File: config.mk
export PLATFORM = ihp-sg13g2
export DESIGN_NAME = alu_mc_sequencer_flat
export DESIGN_NICKNAME = d
export VERILOG_FILES = /design/src/rtl/alu_mc_sequencer_pkg.sv /design/src/rtl/alu_mc_sequencer_if.sv /design/src/rtl/alu_mc_sequencer_mul_iter.sv /design/src/rtl/alu_mc_sequencer.sv /design/src/flat_wrapper.sv
export SDC_FILE = /design/constraint.sdc
export NUM_CORES = 1
export LEC_CHECK = 0
export BUFFER_PORTS_ARGS = -buffer_cell sg13g2_buf_2
export CORE_MARGIN = 24
export CORE_UTILIZATION = 60
export CTS_CLUSTER_DIAMETER = 200
export DETAILED_ROUTE_END_ITERATION = 8
export PLACE_DENSITY_LB_ADDON = 0.3
export SYNTH_ARGS = -nofsm -noshare
export SYNTH_HDL_FRONTEND = slang
export SYNTH_HIERARCHICAL = 1
export SYNTH_SLANG_ARGS = --single-unit
File: constraint.sdc
create_clock -name clk_i -period 8.8 [get_ports clk_i]
set_input_delay 2.64 -clock clk_i [delete_from_list [all_inputs] [get_ports clk_i]]
set_output_delay 2.64 -clock clk_i [all_outputs]
set_load 0.005 [all_outputs]
File: src/rtl/alu_mc_sequencer_pkg.sv
// alu_pkg: constants shared by ALU control, the ALU and the multi-cycle
// sequencer.
//   - alu_op_e    : 3-bit ALU control codes (7 is the illegal code)
//   - seq_state_e : sequencer state encoding
//   - DEFAULT_WIDTH : default datapath width
package alu_pkg;

  localparam int DEFAULT_WIDTH = 32;

  typedef enum logic [2:0] {
    ALU_ADD     = 3'd0,
    ALU_XOR     = 3'd1,
    ALU_SLL     = 3'd2,
    ALU_SUB     = 3'd3,
    ALU_MUL     = 3'd4,
    ALU_SRA     = 3'd5,
    ALU_AND     = 3'd6,
    ALU_ILLEGAL = 3'd7
  } alu_op_e;

  typedef enum logic {
    ST_IDLE = 1'b0,
    ST_MUL  = 1'b1
  } seq_state_e;

endpackage

File: src/rtl/alu_mc_sequencer_if.sv
// alu_mc_sequencer_if: request/response bundle between the decode stage
// (master) and the multi-cycle ALU sequencer (slave).
//   start_i, ALUCtrl_i, data1_i, data2_i, flush_i : request side (master drives)
//   ready_o, busy_o, done_o, result_o, illegal_o  : response side (slave drives)
interface alu_mc_sequencer_if #(
  parameter int WIDTH = 32
);
  logic             start_i;
  logic [2:0]       ALUCtrl_i;
  logic [WIDTH-1:0] data1_i;
  logic [WIDTH-1:0] data2_i;
  logic             flush_i;
  logic             ready_o;
  logic             busy_o;
  logic             done_o;
  logic [WIDTH-1:0] result_o;
  logic             illegal_o;

  modport master (
    output start_i, ALUCtrl_i, data1_i, data2_i, flush_i,
    input  ready_o, busy_o, done_o, result_o, illegal_o
  );

  modport slave (
    input  start_i, ALUCtrl_i, data1_i, data2_i, flush_i,
    output ready_o, busy_o, done_o, result_o, illegal_o
  );
endinterface

File: src/rtl/alu_mc_sequencer_mul_iter.sv
// alu_mul_iter: radix-2 shift-add multiply datapath.
//   clk_i, rst_i : clock, async active-high reset
//   load_i       : capture operands, clear accumulator
//   step_i       : perform one iteration
//   last_i       : current step is the final one (accumulator is cleared)
//   data1_i      : multiplicand at load
//   data2_i      : multiplier at load
//   product_o    : accumulator plus this iteration's partial term
module alu_mul_iter #(
  parameter int WIDTH = 32
) (
  input  logic             clk_i,
  input  logic             rst_i,
  input  logic             load_i,
  input  logic             step_i,
  input  logic             last_i,
  input  logic [WIDTH-1:0] data1_i,
  input  logic [WIDTH-1:0] data2_i,
  output logic [WIDTH-1:0] product_o
);
  logic [WIDTH-1:0] mcand_reg;
  logic [WIDTH-1:0] mplier_reg;
  logic [WIDTH-1:0] acc_reg;
  logic [WIDTH-1:0] term;

  assign term      = mplier_reg[0] ? mcand_reg : '0;
  // Final value is taken combinationally so the result lands on the last edge.
  assign product_o = acc_reg + term;

  always_ff @(posedge clk_i or posedge rst_i) begin
    if (rst_i) begin
      mcand_reg  <= '0;
      mplier_reg <= '0;
      acc_reg    <= '0;
    end else if (load_i) begin
      mcand_reg  <= data1_i;
      mplier_reg <= data2_i;
      acc_reg    <= '0;
    end else if (step_i) begin
      mcand_reg  <= mcand_reg << 1;
      mplier_reg <= mplier_reg >> 1;
      acc_reg    <= last_i ? '0 : product_o;
    end
  end
endmodule

File: src/rtl/alu_mc_sequencer.sv
// alu_mc_sequencer: multi-cycle ALU sequencer. Single-cycle ops complete on
// the accept edge; MUL takes WIDTH shift-add iterations.
//   clk_i, rst_i : clock, async active-high reset
//   bus (slave)  : start/ready request, op code, operands, flush;
//                  busy (MUL in flight), done pulse, result, illegal flag
module alu_mc_sequencer
  import alu_pkg::*;
#(
  parameter int WIDTH = DEFAULT_WIDTH
) (
  input  logic                clk_i,
  input  logic                rst_i,
  alu_mc_sequencer_if.slave   bus
);
  localparam int CW = (WIDTH > 1) ? $clog2(WIDTH) : 1;

  seq_state_e       state_reg, state_next;
  logic [CW-1:0]    cnt_reg;
  logic [WIDTH-1:0] result_reg;
  logic             done_reg;
  logic             illegal_reg;

  logic             accept;
  logic             is_mul;
  logic             last_iter;
  logic             mul_load;
  logic             mul_step;
  logic [WIDTH-1:0] op_res;
  logic [WIDTH-1:0] product;
  logic [4:0]       shamt;
  alu_op_e          op;

  assign op        = alu_op_e'(bus.ALUCtrl_i);
  assign shamt     = bus.data2_i[4:0];
  assign is_mul    = (op == ALU_MUL);
  // A flush in IDLE drops a simultaneous request.
  assign accept    = bus.start_i && (state_reg == ST_IDLE) && !bus.flush_i;
  assign last_iter = (cnt_reg == CW'(WIDTH - 1));

  // State register
  always_ff @(posedge clk_i or posedge rst_i) begin
    if (rst_i) state_reg <= ST_IDLE;
    else       state_reg <= state_next;
  end

  // Next-state logic
  always_comb begin
    state_next = state_reg;
    case (state_reg)
      ST_IDLE: if (accept && is_mul) state_next = ST_MUL;
      ST_MUL:  if (bus.flush_i || last_iter) state_next = ST_IDLE;
      default: state_next = ST_IDLE;
    endcase
  end

  // Output / control decode
  always_comb begin
    bus.ready_o = (state_reg == ST_IDLE);
    bus.busy_o  = (state_reg == ST_MUL);
    mul_load    = accept && is_mul;
    mul_step    = (state_reg == ST_MUL) && !bus.flush_i;
  end

  // Single-cycle op evaluation
  always_comb begin
    op_res = '0;
    case (op)
      ALU_ADD: op_res = bus.data1_i + bus.data2_i;
      ALU_SUB: op_res = bus.data1_i - bus.data2_i;
      ALU_XOR: op_res = bus.data1_i ^ bus.data2_i;
      ALU_AND: op_res = bus.data1_i & bus.data2_i;
      ALU_SLL: op_res = bus.data1_i << shamt;
      ALU_SRA: op_res = $signed(bus.data1_i) >>> shamt;
      default: op_res = '0;
    endcase
  end

  alu_mul_iter #(.WIDTH(WIDTH)) u_mul (
    .clk_i     (clk_i),
    .rst_i     (rst_i),
    .load_i    (mul_load),
    .step_i    (mul_step),
    .last_i    (last_iter),
    .data1_i   (bus.data1_i),
    .data2_i   (bus.data2_i),
    .product_o (product)
  );

  // Iteration counter
  always_ff @(posedge clk_i or posedge rst_i) begin
    if (rst_i)         cnt_reg <= '0;
    else if (mul_load) cnt_reg <= '0;
    else if (mul_step) cnt_reg <= cnt_reg + 1'b1;
  end

  // Registered completion outputs; a flush leaves result/illegal untouched.
  always_ff @(posedge clk_i or posedge rst_i) begin
    if (rst_i) begin
      result_reg  <= '0;
      done_reg    <= 1'b0;
      illegal_reg <= 1'b0;
    end else begin
      done_reg <= 1'b0;
      if (accept && !is_mul) begin
        result_reg  <= op_res;
        illegal_reg <= (op == ALU_ILLEGAL);
        done_reg    <= 1'b1;
      end else if (mul_step && last_iter) begin
        result_reg  <= product;
        illegal_reg <= 1'b0;
        done_reg    <= 1'b1;
      end
    end
  end

  assign bus.result_o  = result_reg;
  assign bus.done_o    = done_reg;
  assign bus.illegal_o = illegal_reg;
endmodule

File: src/flat_wrapper.sv
// flat-port wrapper written by rule: the top's interface ports become plain ports
module alu_mc_sequencer_flat import alu_pkg::*;
#(
  parameter int WIDTH = DEFAULT_WIDTH
)
  (clk_i, rst_i, bus_start_i, bus_ALUCtrl_i, bus_data1_i, bus_data2_i, bus_flush_i, bus_ready_o, bus_busy_o, bus_done_o, bus_result_o, bus_illegal_o);
  alu_mc_sequencer_if #(.WIDTH(WIDTH)) bus_i ();
  input  logic clk_i;
  input  logic rst_i;
  input wire logic [$bits(bus_i.start_i)-1:0] bus_start_i;
  input wire logic [$bits(bus_i.ALUCtrl_i)-1:0] bus_ALUCtrl_i;
  input wire logic [$bits(bus_i.data1_i)-1:0] bus_data1_i;
  input wire logic [$bits(bus_i.data2_i)-1:0] bus_data2_i;
  input wire logic [$bits(bus_i.flush_i)-1:0] bus_flush_i;
  output wire logic [$bits(bus_i.ready_o)-1:0] bus_ready_o;
  output wire logic [$bits(bus_i.busy_o)-1:0] bus_busy_o;
  output wire logic [$bits(bus_i.done_o)-1:0] bus_done_o;
  output wire logic [$bits(bus_i.result_o)-1:0] bus_result_o;
  output wire logic [$bits(bus_i.illegal_o)-1:0] bus_illegal_o;
  assign bus_i.start_i = bus_start_i;
  assign bus_i.ALUCtrl_i = bus_ALUCtrl_i;
  assign bus_i.data1_i = bus_data1_i;
  assign bus_i.data2_i = bus_data2_i;
  assign bus_i.flush_i = bus_flush_i;
  assign bus_ready_o = bus_i.ready_o;
  assign bus_busy_o = bus_i.busy_o;
  assign bus_done_o = bus_i.done_o;
  assign bus_result_o = bus_i.result_o;
  assign bus_illegal_o = bus_i.illegal_o;
  alu_mc_sequencer #(.WIDTH(WIDTH)) u_core (.clk_i(clk_i), .rst_i(rst_i), .bus(bus_i));
endmodule
==> impl_results.md, run 1 <==
- CTS clk-pin slew, worst paths: 0.03 ns
- Post-synth top cells: 333 x o21ai_1, 315 x nand2_1, 229 x nor2_1, 211 x buf_1, 209 x a21oi_1
- CTS Sinks: 136
- CP max FO: 7
- Max-cap violations: 0
- DR DRC count: 0
- Final ANT Viol Nets: 0
- Global-route wire length before repair: 119000 um
- Synth Cell Area: 0.0283 mm2
- Vias: 18400
- Worst EP arrival: 6.10 ns
- Syn-to-layout area delta: 8.51%
- Final Hold Fails: 0
- RSZ-0062 raised after global routing: false
- Clock Skew: 0.00841 ns
- Post-CTS setup buffers: 0
- Routability Congestion: 0.594
- Vias in the first global route: 16900
- Min-Delay Path Class: reg2reg
- DR top layer: Metal5
- Drt pass-1 iters: 5
- Cells after Synth: 2387
- Pins over their fanout limit: 1
- Initial antenna violation count: 0
- H-tree depth: 5
- Top-count cell post-synth: o21ai_1
- CP endpoint: u_core/bus.result_o[30]
- Core Rows: 56
- Worst setup SP type: input pin
- CTS root buf: buf_8
- Leak pwr: 1110 nW
- Detailed Route Iter0 Violations: 1769
- Die height: 265 um
- Detailed-routed wire length on Metal3: 33800 um
- Simple-Gate Fraction of Synth Area: 0.285
- Num ports: 107
- Top_reg_cell synth: dfrbpq_1
- Buffers on Ports: 106
- Power Density: 85.4 mW/mm2
- Area of the core: 0.0459 mm2
- XOR/XNOR Fraction of Synth Area: 0.0738
- Syn_nets: 2458
- Final number of max-transition violations: 0
- Worst VDD drop: 2.87 mV
- CTS tree: done
- Synth cell types: 35
- Least-Margin Pin Slew: 0.622 ns
- DR WL/cell: 31.1 um
- Worst setup startpoint: bus_data2_i[3]
- Total global-route track usage: 0.146
- Final worst path period need: 5.88 ns
- Fin crit share: 0.668
- Seq cells post-synth: 136
- Full die area: 0.0704 mm2
- Mean Syn Cell Area: 11.9 um2
- Main combinational cell family by area after synthesis: simple AND/OR/NAND/NOR gates
- Share of the synthesized area in the top cell type: 0.235
- Synth area leader: dfrbpq_1
- CTS buffer count: 49
- Slew margin rel.: 0.752
- Tap Cells: 0
- Final setup viols: 0
- Setup TNS: 0 ns
- PostCTS Resize Cnt: 0
- Layout cell share with drive strength beyond 1: 0.0637
- Ant diodes: 0
- Finished Layout Cells: 2560
- Mux share of post-synthesis cell area: 0.0740
- Nets: 2625
- DR WL Metal4: 10200 um
- Worst-skew pair later-pin latency: 0.38 ns
- Gr ovfl total: 0
- FILL cells: 2440
- Reg-to-reg endpoint: u_core/bus.result_o[30]
- Total length of routed wires: 79500 um
- Largest net degree at the start of global routing: 17
- WL Metal2: 35200 um
- Fmax: 0.170 GHz
- Synth top area cells: dfrbpq_1 24%, o21ai_1 11%, nand2_1 8.1%
- Register area share after synthesis: 0.235
- Required @ worst endpoint: 9.02 ns
- Yosys warnings: 5
- Critical path class: in2reg
- Violated checks: max-fanout violations
- Dpl hpwl: 65100 um
- Critical path capture point type: flip-flop
- Tot Pwr: 0.00262 W
- Dpl cells: 2503
- End-of-flow core utilization: 0.669
- Hold WS: 0.283 ns
- Post-CTS Hold Buffers: 0
- FF-to-FF setup slack: 5.17 ns
- Starting Density: 0.617
- Die width: 265 um
- Clk buf depth: 3
- Reg2reg start: u_core/u_mul/mplier_reg[0]
- Compound-cell area share of the yosys netlist: 0.249
- DR vias/cell: 7.19
- Outcome: finished with violations
- R2r worst-path depth: 18
[critical path: stages]
cell and delay, ns:
buf_2 0.08, nor4_2 0.36, nand3_1 0.40, o21ai_1 0.18
nand4_1 0.27, nand3_1 0.12, a21oi_1 0.10, o21ai_1 0.23
nand4_1 0.16, a221oi_1 0.38, o21ai_1 0.17, nand4_1 0.08
a21o_2 0.13, a22oi_1 0.07, a221oi_1 0.15, a22oi_1 0.20
nor4_1 0.19, a21oi_1 0.07, a22oi_1 0.11
[cell usage in the layout, fill, tap and decap left out, types with 92 or more instances in the layout]
cell,synthesis,final
buf_2,26,106
and2_1,145,145
mux2_1,103,103
a21oi_1,209,209
o21ai_1,333,333
xnor2_1,92,92
nand2_1,315,315
buf_1,211,259
dfrbpq_1,136,136
nor2_1,229,229
[kinds of logic after synthesis]
kind of cell / after synthesis
compound gates: 711
xor+xnor: 144
buf+inv: 321
flops: 136
mux: 109
simple gates: 966
[worst min path at each step]
stage                            start  cells after the start  slack (ns)                 endpoint
2_1_floorplan   u_core/bus.result_o[0]                      2        0.27   u_core/bus.result_o[0]
3_3_place_gp   u_core/bus.result_o[24]                      2        0.27  u_core/bus.result_o[24]
3_5_place_dp    u_core/bus.result_o[5]                      2        0.28   u_core/bus.result_o[5]
4_1_cts         u_core/bus.result_o[5]                      2        0.29   u_core/bus.result_o[5]
5_1_grt         u_core/bus.result_o[7]                      2        0.30   u_core/bus.result_o[7]
6_report        u_core/bus.result_o[5]                      2        0.28   u_core/bus.result_o[5]
[through the flow]
stage,instance area (um2),setup slack (ns)
2_1_floorplan,28300,3.37
3_3_place_gp,29200,2.88
3_5_place_dp,29200,2.74
4_1_cts,30700,3.12
5_1_grt,30700,2.68
6_report,30700,2.92
[report_power, final]
part           internal (W)  switching, W  total, W
combinational      0.000284      0.000429  0.000713
sequential          0.00102     0.0000956   0.00112
clock              0.000542      0.000248  0.000790
[cell type report]
cell class                 instances  area [um2]  area share
multi-input combinational       1930       19300       0.628
sequential                       136        6660       0.217
inverter                          72         392      0.0127
timing repair buffer             365        2840      0.0924
clock inverter                     8        43.5     0.00142
clock buffer                      49        1500      0.0489
[layer usage]
metal | vias up | track usage
Metal5 | - | 0.000691
Metal4 | 54 | 0.0231
Metal3 | 1328 | 0.221
Metal2 | 8411 | 0.354
Metal1 | 8620 | -
(Power assumes the default switching activity.)
==> run 2: changes to the inputs <==
Settings changed: CORE_UTILIZATION 60 to 58.
Clock period 8.8 ns to 5.1 ns, I/O delays scaled along.
==> run 2 against run 1 <==
  * The run still ends with max-fanout violations unresolved
  * Worst hold slack gained 0.00055 ns
  * Non-clock buffer count shrank 1
  * Count of clock-buffer cells in the layout is the same
  * Register-to-register slack lost 3.4 ns
  * Core utilization shrank 2.3 points
  * Clock power grew 71%
  * Setup slack lost 2.5 ns
  * Global-route usage shrank 0.60 points
  * Largest power group unchanged
==> impl_results.md, run 2 (synthesized netlist as in run 1, its figures left out) <==
- Syn-to-layout area delta: 8.49% (was 8.51%)
- Worst-skew pair later-pin latency: 0.38 ns (about the same)
- Worst EP arrival: 4.94 ns (was 6.10 ns)
- Pins over their fanout limit: 1 (unchanged)
- FF-to-FF setup slack: 1.81 ns (was 5.17 ns)
- Clock Skew: 0.0144 ns (was 0.00841 ns)
- Most frequent cells in the layout: 333 x o21ai_1, 315 x nand2_1, 257 x buf_1 (was 333 x o21ai_1, 315 x nand2_1, 259 x buf_1)
- CP endpoint: u_core/bus.result_o[30] (unchanged)
- Vias in the first global route: 16800 (was 16900)
- Max-cap violations: 0 (unchanged)
- RSZ-0062 raised after global routing: false (unchanged)
- Drt pass-1 iters: 5 (unchanged)
- H-tree depth: 5 (unchanged)
- Crit-path max cell delay: 0.37 ns (was 0.40 ns)
- Min-Delay Path Class: reg2reg (unchanged)
- Power Density: 147 mW/mm2 (was 85.4 mW/mm2)
- NetSw: 0.00133 W (was 0.000773 W)
- Starting Density: 0.595 (was 0.617)
- Die height: 269 um (was 265 um)
- Reg-to-reg endpoint: u_core/bus.result_o[31] (was u_core/bus.result_o[30])
- Hold WS: 0.283 ns (about the same)
- Post-CTS Hold Buffers: 0 (unchanged)
- Detailed Route Iter0 Violations: 1849 (was 1769)
- Worst path top cell family by delay: simple AND/OR/NAND/NOR gates (was compound AO/OA/AOI/OAI gates)
- Largest net degree at the start of global routing: 17 (unchanged)
- Final ANT Viol Nets: 0 (unchanged)
- CTS clk-pin slew, worst paths: 0.03 ns (about the same)
- Reg2reg start: u_core/u_mul/mplier_reg[0] (unchanged)
- Stages on the worst setup path: 20 (was 19)
- Final number of max-transition violations: 0 (unchanged)
- DR WL Metal4: 9100 um (was 10200 um)
- Post-CTS setup buffers: 0 (unchanged)
- Commonest non-fill, non-tap cell in the layout: o21ai_1 (unchanged)
- DR DRC count: 0 (unchanged)
- CTS tree: done (unchanged)
- Finished Layout Cells: 2559 (was 2560)
- Critical path capture point type: flip-flop (unchanged)
- Violated checks: max-fanout violations (unchanged)
- PostCTS Resize Cnt: 0 (unchanged)
- R2r worst-path depth: 19 (was 18)
- Initial antenna violation count: 0 (unchanged)
- Required @ worst endpoint: 5.34 ns (was 9.02 ns)
- Full die area: 0.0724 mm2 (was 0.0704 mm2)
- Num ports: 107 (unchanged)
- Cell at the slowest stage of the critical path: nor4_2 (was nand3_1)
- Detailed-routed wire length on Metal3: 34300 um (was 33800 um)
- Leak pwr: 1200 nW (was 1110 nW)
- CTS buffer count: 49 (unchanged)
- Dpl cells: 2502 (was 2503)
- Critical path's most frequent cell: nand4_1
- Final Hold Fails: 0 (unchanged)
- DR vias/cell: 7.22 (was 7.19)
- Setup TNS: 0 ns (unchanged)
- Buffers on Ports: 106 (unchanged)
- Final worst path period need: 4.70 ns
- DR WL/cell: 31.0 um (was 31.1 um)
- Die width: 269 um (was 265 um)
- Fin crit share: 0.922
- Clk buf depth: 3 (unchanged)
- Vias: 18500 (was 18400)
- Total length of routed wires: 79300 um (was 79500 um)
- Total global-route track usage: 0.140 (was 0.146)
- Outcome: finished with violations (unchanged)
- CP max FO: 7 (unchanged)
- Post-route cell area: 0.0307 mm2 (about the same)
- Worst VDD drop: 3.80 mV (was 2.87 mV)
- Internal power: 0.00319 W (was 0.00185 W)
- Final setup viols: 0 (unchanged)
- Area of the core: 0.0476 mm2 (was 0.0459 mm2)
- Gr ovfl total: 0 (unchanged)
- Tap Cells: 0 (unchanged)
- Worst setup SP type: input pin (unchanged)
- Layout cell share with drive strength beyond 1: 0.0641 (was 0.0637)
- Least-Margin Pin Slew: 0.728 ns (was 0.622 ns)
- FILL cells: 2594 (was 2440)
- CTS root buf: buf_8 (unchanged)
- CTS Sinks: 136 (unchanged)
- Nets: 2624 (was 2625)
- Dpl hpwl: 65000 um (was 65100 um)
- Global-route wire length before repair: 119000 um (about the same)
- Comb pwr share: 0.273 (was 0.272)
- Critical path class: in2reg (unchanged)
- Slew margin rel.: 0.710 (was 0.752)
- Routability Congestion: 0.559 (was 0.594)
- WL Metal2: 35400 um (was 35200 um)
- DR top layer: Metal5 (unchanged)
- Placed inst area: 0.0292 mm2 (about the same)
- Worst path cell trace: buf_2, buf_1, nor4_2, nand3_1, o21ai_1, nand4_1, xnor2_1, nor2b_1, nand2_1, nor2_1, a221oi_1, o21ai_1, nand4_1, a21o_2, nand3_1, nand4_1, a221oi_1, nor4_1, nor3_1, a22oi_1 (was buf_2, nor4_2, nand3_1, o21ai_1, nand4_1, nand3_1, a21oi_1, o21ai_1, nand4_1, a221oi_1, o21ai_1, nand4_1, a21o_2, a22oi_1, a221oi_1, a22oi_1, nor4_1, a21oi_1, a22oi_1)
- CP Buf/Inv Count: 2 (was 1)
- Fmax: 0.213 GHz
- Clock power share: 0.299 (was 0.301)
- Sw frac: 0.294 (about the same)
- Worst setup startpoint: bus_data2_i[1] (was bus_data2_i[3])
- Ant diodes: 0 (unchanged)
- Core Rows: 57 (was 56)
- Reg power frac: 0.428 (was 0.427)
run 2: changes by cell type in the layout (fill, tap and decap cells not counted):
cell	delta
buf_1	-2
buf_2	+1
run 2: area by class of cell:
| cell class | instances | area [um2] | share of cell area |
|---|---|---|---|
| multi-input combinational | 1930 | 19300 | 0.628 |
| sequential | 136 | 6660 | 0.217 |
| timing repair buffer | 364 | 2840 | 0.0923 |
| clock buffer | 49 | 1500 | 0.0489 |
| inverter | 72 | 392 | 0.0128 |
| clock inverter | 8 | 43.5 | 0.00142 |
run 2: worst min path at each step:
stage                                 start                 endpoint  slack [ns]  cells after the start
global placement    u_core/bus.result_o[23]  u_core/bus.result_o[23]        0.27                      2
finish              u_core/bus.result_o[11]  u_core/bus.result_o[11]        0.28                      2
global route        u_core/bus.result_o[12]  u_core/bus.result_o[12]        0.29                      2
floorplan            u_core/bus.result_o[0]   u_core/bus.result_o[0]        0.27                      2
CTS                  u_core/bus.result_o[9]   u_core/bus.result_o[9]        0.28                      2
detailed placement   u_core/bus.result_o[9]   u_core/bus.result_o[9]        0.28                      2
run 2: stage by stage:
step | setup slack [ns] | total power, W | utilization
global route | 0.135 | 0.00470 | 0.646
floorplan | 0.778 | 0.00278 | -
global placement | 0.362 | 0.00308 | 0.614
detailed placement | 0.218 | 0.00313 | 0.614
CTS | 0.571 | 0.00448 | 0.646
finish | 0.398 | 0.00452 | 0.646
run 2: worst register-to-register path: cells and delay by family (launching register included):
kind | cells | stage delay, ns
compound gates | 7 | 1.16
buf+inv | 6 | 1.11
xor+xnor | 1 | 0.10
simple gates | 5 | 0.55
flops | 1 | 0.27
run 2: power groups by stage:
stage                     clock network (W)  registers, W  logic, W
after CTS                           0.00135       0.00193   0.00120
after global routing                0.00141       0.00196   0.00134
after global placement                    0       0.00193   0.00115
after detailed placement                  0       0.00194   0.00119
after floorplan                           0       0.00184  0.000942
final                               0.00135       0.00193   0.00123
run 2: routing by layer:
| metal | GRT usage | up-vias |
|---|---|---|
| Metal5 | 0.00133 | - |
| Metal4 | 0.0187 | 52 |
| Metal3 | 0.215 | 1268 |
| Metal2 | 0.338 | 8542 |
| Metal1 | - | 8623 |
==> run 3: changes to the inputs <==
--- a/config.mk
+++ b/config.mk
@@ -11,4 +11,5 @@
 export CTS_CLUSTER_DIAMETER = 200
 export DETAILED_ROUTE_END_ITERATION = 8
+export GPL_ROUTABILITY_DRIVEN = 0
 export PLACE_DENSITY_LB_ADDON = 0.3
 export SYNTH_ARGS = -nofsm -noshare
==> constraint.sdc (replaced) <==
create_clock -name clk_i -period 5.1 [get_ports clk_i]
set_input_delay 1.02 -clock clk_i [delete_from_list [all_inputs] [get_ports clk_i]]
set_output_delay 1.02 -clock clk_i [all_outputs]
set_load 0.005 [all_outputs]
==> run 3 against run 2 <==
  * Critical endpoint is now u_core/bus.result_o[31]
  * The run still ends with max-fanout violations unresolved
  * Via count is 0.88% lower
  * Worst hold slack got worse by 0.0049 ns
  * Sequential power about the same
  * Largest power group unchanged
==> impl_results.md, run 3 (synthesized netlist as in run 1, its figures left out) <==
- Outcome: finished with violations (unchanged)
- Violated checks: max-fanout violations (unchanged)
- Worst-skew pair later-pin latency: 0.39 ns (was 0.38 ns)
- Nets: 2622 (was 2624)
- CTS clk-pin slew, worst paths: 0.02 ns (was 0.03 ns)
- Num ports: 107 (unchanged)
- Buffers on Ports: 106 (unchanged)
- Post-CTS Hold Buffers: 0 (unchanged)
- Starting Density: 0.595 (unchanged)
- Post-route cell area: 0.0307 mm2 (about the same)
- Final worst path period need: 4.39 ns (was 4.70 ns)
- Worst EP arrival: 4.65 ns (was 4.94 ns)
- Die height: 269 um (unchanged)
- Vias: 18300 (was 18500)
- Clk buf depth: 3 (unchanged)
- Post-CTS setup buffers: 0 (unchanged)
- Global-route wire length before repair: 118000 um (was 119000 um)
- Layout cell share with drive strength beyond 1: 0.0645 (was 0.0641)
- Most frequent cells in the layout: 333 x o21ai_1, 315 x nand2_1, 254 x buf_1 (was 333 x o21ai_1, 315 x nand2_1, 257 x buf_1)
- Tap Cells: 0 (unchanged)
- Leak pwr: 1210 nW (was 1200 nW)
- Crit-path max cell delay: 0.41 ns (was 0.37 ns)
- DR DRC count: 0 (unchanged)
- Commonest non-fill, non-tap cell in the layout: o21ai_1 (unchanged)
- Min-Delay Path Class: reg2reg (unchanged)
- Tot Pwr: 0.00452 W (about the same)
- Pins over their fanout limit: 1 (unchanged)
- PostCTS Resize Cnt: 0 (unchanged)
- Vias in the first global route: 16800 (about the same)
- Largest net degree at the start of global routing: 17 (unchanged)
- Worst hold path startpoint: u_core/bus.result_o[9] (was u_core/bus.result_o[11])
- Final Hold Fails: 0 (unchanged)
- Worst VDD drop: 3.90 mV (was 3.80 mV)
- Critical path capture point type: flip-flop (unchanged)
- Fin crit share: 0.860 (was 0.922)
- Cell at the slowest stage of the critical path: nor4_2 (unchanged)
- H-tree depth: 5 (unchanged)
- Fmax: 0.228 GHz (was 0.213 GHz)
- Ant diodes: 0 (unchanged)
- Detailed Route Iter0 Violations: 1812 (was 1849)
- Total global-route track usage: 0.139 (was 0.140)
- Total length of routed wires: 78700 um (was 79300 um)
- Pre-CTS setup slack: 0.507 ns (was 0.218 ns)
- Least-Margin Pin Slew: 0.627 ns (was 0.728 ns)
- Placed inst area: 0.0292 mm2 (about the same)
- Critical path class: in2reg (unchanged)
- Final ANT Viol Nets: 0 (unchanged)
- Post-route setup slack: 0.712 ns (was 0.398 ns)
- CTS tree: done (unchanged)
- End-of-flow core utilization: 0.646 (about the same)
- Worst path cell trace: buf_2, buf_1, nor4_2, nand3_1, a221oi_1, xnor2_1, nand4_1, or4_1, nand4_1, a221oi_1, o21ai_1, nand4_1, a21o_2, nand3_1, nand4_1, a221oi_1, a21oi_1, mux2_1, o21ai_1 (was buf_2, buf_1, nor4_2, nand3_1, o21ai_1, nand4_1, xnor2_1, nor2b_1, nand2_1, nor2_1, a221oi_1, o21ai_1, nand4_1, a21o_2, nand3_1, nand4_1, a221oi_1, nor4_1, nor3_1, a22oi_1)
- CP max FO: 7 (unchanged)
- CTS buffer count: 49 (unchanged)
- Full die area: 0.0724 mm2 (unchanged)
- Reg2reg start: u_core/u_mul/mcand_reg[4] (was u_core/u_mul/mplier_reg[0])
- Power Density: 147 mW/mm2 (about the same)
- RSZ-0062 raised after global routing: false (unchanged)
- CTS root buf: buf_8 (unchanged)
- DR WL/cell: 30.8 um (was 31.0 um)
- Area of the core: 0.0476 mm2 (unchanged)
- Drt pass-1 iters: 7 (was 5)
- Slew margin rel.: 0.750 (was 0.710)
- Critical path's most frequent cell: nand4_1 (unchanged)
- Final number of max-transition violations: 0 (unchanged)
- Worst setup SP type: input pin (unchanged)
- Final setup viols: 0 (unchanged)
- CTS Sinks: 136 (unchanged)
- Initial antenna violation count: 0 (unchanged)
- Core Rows: 57 (unchanged)
- Syn-to-layout area delta: 8.45% (was 8.49%)
- Gr ovfl total: 0 (unchanged)
- Max-cap violations: 0 (unchanged)
- Clock Skew: 0.0275 ns (was 0.0144 ns)
- Required @ worst endpoint: 5.36 ns (was 5.34 ns)
- DR vias/cell: 7.17 (was 7.22)
- Setup TNS: 0 ns (unchanged)
- Die width: 269 um (unchanged)
- Dpl hpwl: 64500 um (was 65000 um)
- Worst setup startpoint: bus_data2_i[1] (unchanged)
[run 3: changes by cell type in the layout (fill, tap and decap cells not counted)]
cell / previous run / this run
buf_1: 257 / 254
buf_2: 107 / 108
[run 3: path summary, 6_finish.rpt]
check	cells after the start	to	slack, ns
min in group asynchronous	2	u_core/u_mul/mcand_reg[24]	0.92
min	2	u_core/bus.result_o[9]	0.28
min reg2reg	2	u_core/bus.result_o[9]	0.28
max in group asynchronous	7	u_core/u_mul/mplier_reg[5]	2.88
max	19	u_core/bus.result_o[31]	0.71
max reg2reg	15	u_core/bus.result_o[30]	1.90
[run 3: cell type report]
cell class / count / area [um2]
multi-input combinational: 1930 / 19300
fill: 2564 / 16900
sequential: 136 / 6660
timing repair buffer: 362 / 2820
clock buffer: 49 / 1500
inverter: 72 / 392
clock inverter: 8 / 43.5
[run 3: power breakdown]
| part | total (W) | switching [W] | internal [W] |
|---|---|---|---|
| logic | 0.00123 | 0.000738 | 0.000489 |
| clock network | 0.00136 | 0.000420 | 0.000935 |
| registers | 0.00193 | 0.000164 | 0.00177 |
| total | 0.00452 | 0.00132 | 0.00319 |
[run 3: per-stage QoR]
stage	std cells	hold WS [ns]
2_1_floorplan	2387	0.270
3_3_place_gp	2500	0.275
3_5_place_dp	2500	0.276
4_1_cts	2557	0.283
5_1_grt	2557	0.305
6_report	2557	0.279
[run 3: worst max-delay path, delay by kind of cell]
kind                      cells  cell delay [ns]
AOI/OAI and AO/OA             7             1.38
buffers and inverters         2             0.21
xor gates and xnor gates      1             0.21
and+or+nand+nor               8             1.65
muxes                         1             0.15
[run 3: per-layer routing]
layer   track usage  up-vias  wire (um)
Metal5            0        -        225
Metal4       0.0233       37       9650
Metal3        0.216     1254      34200
Metal2        0.330     8420      34600
Metal1            -     8611          -
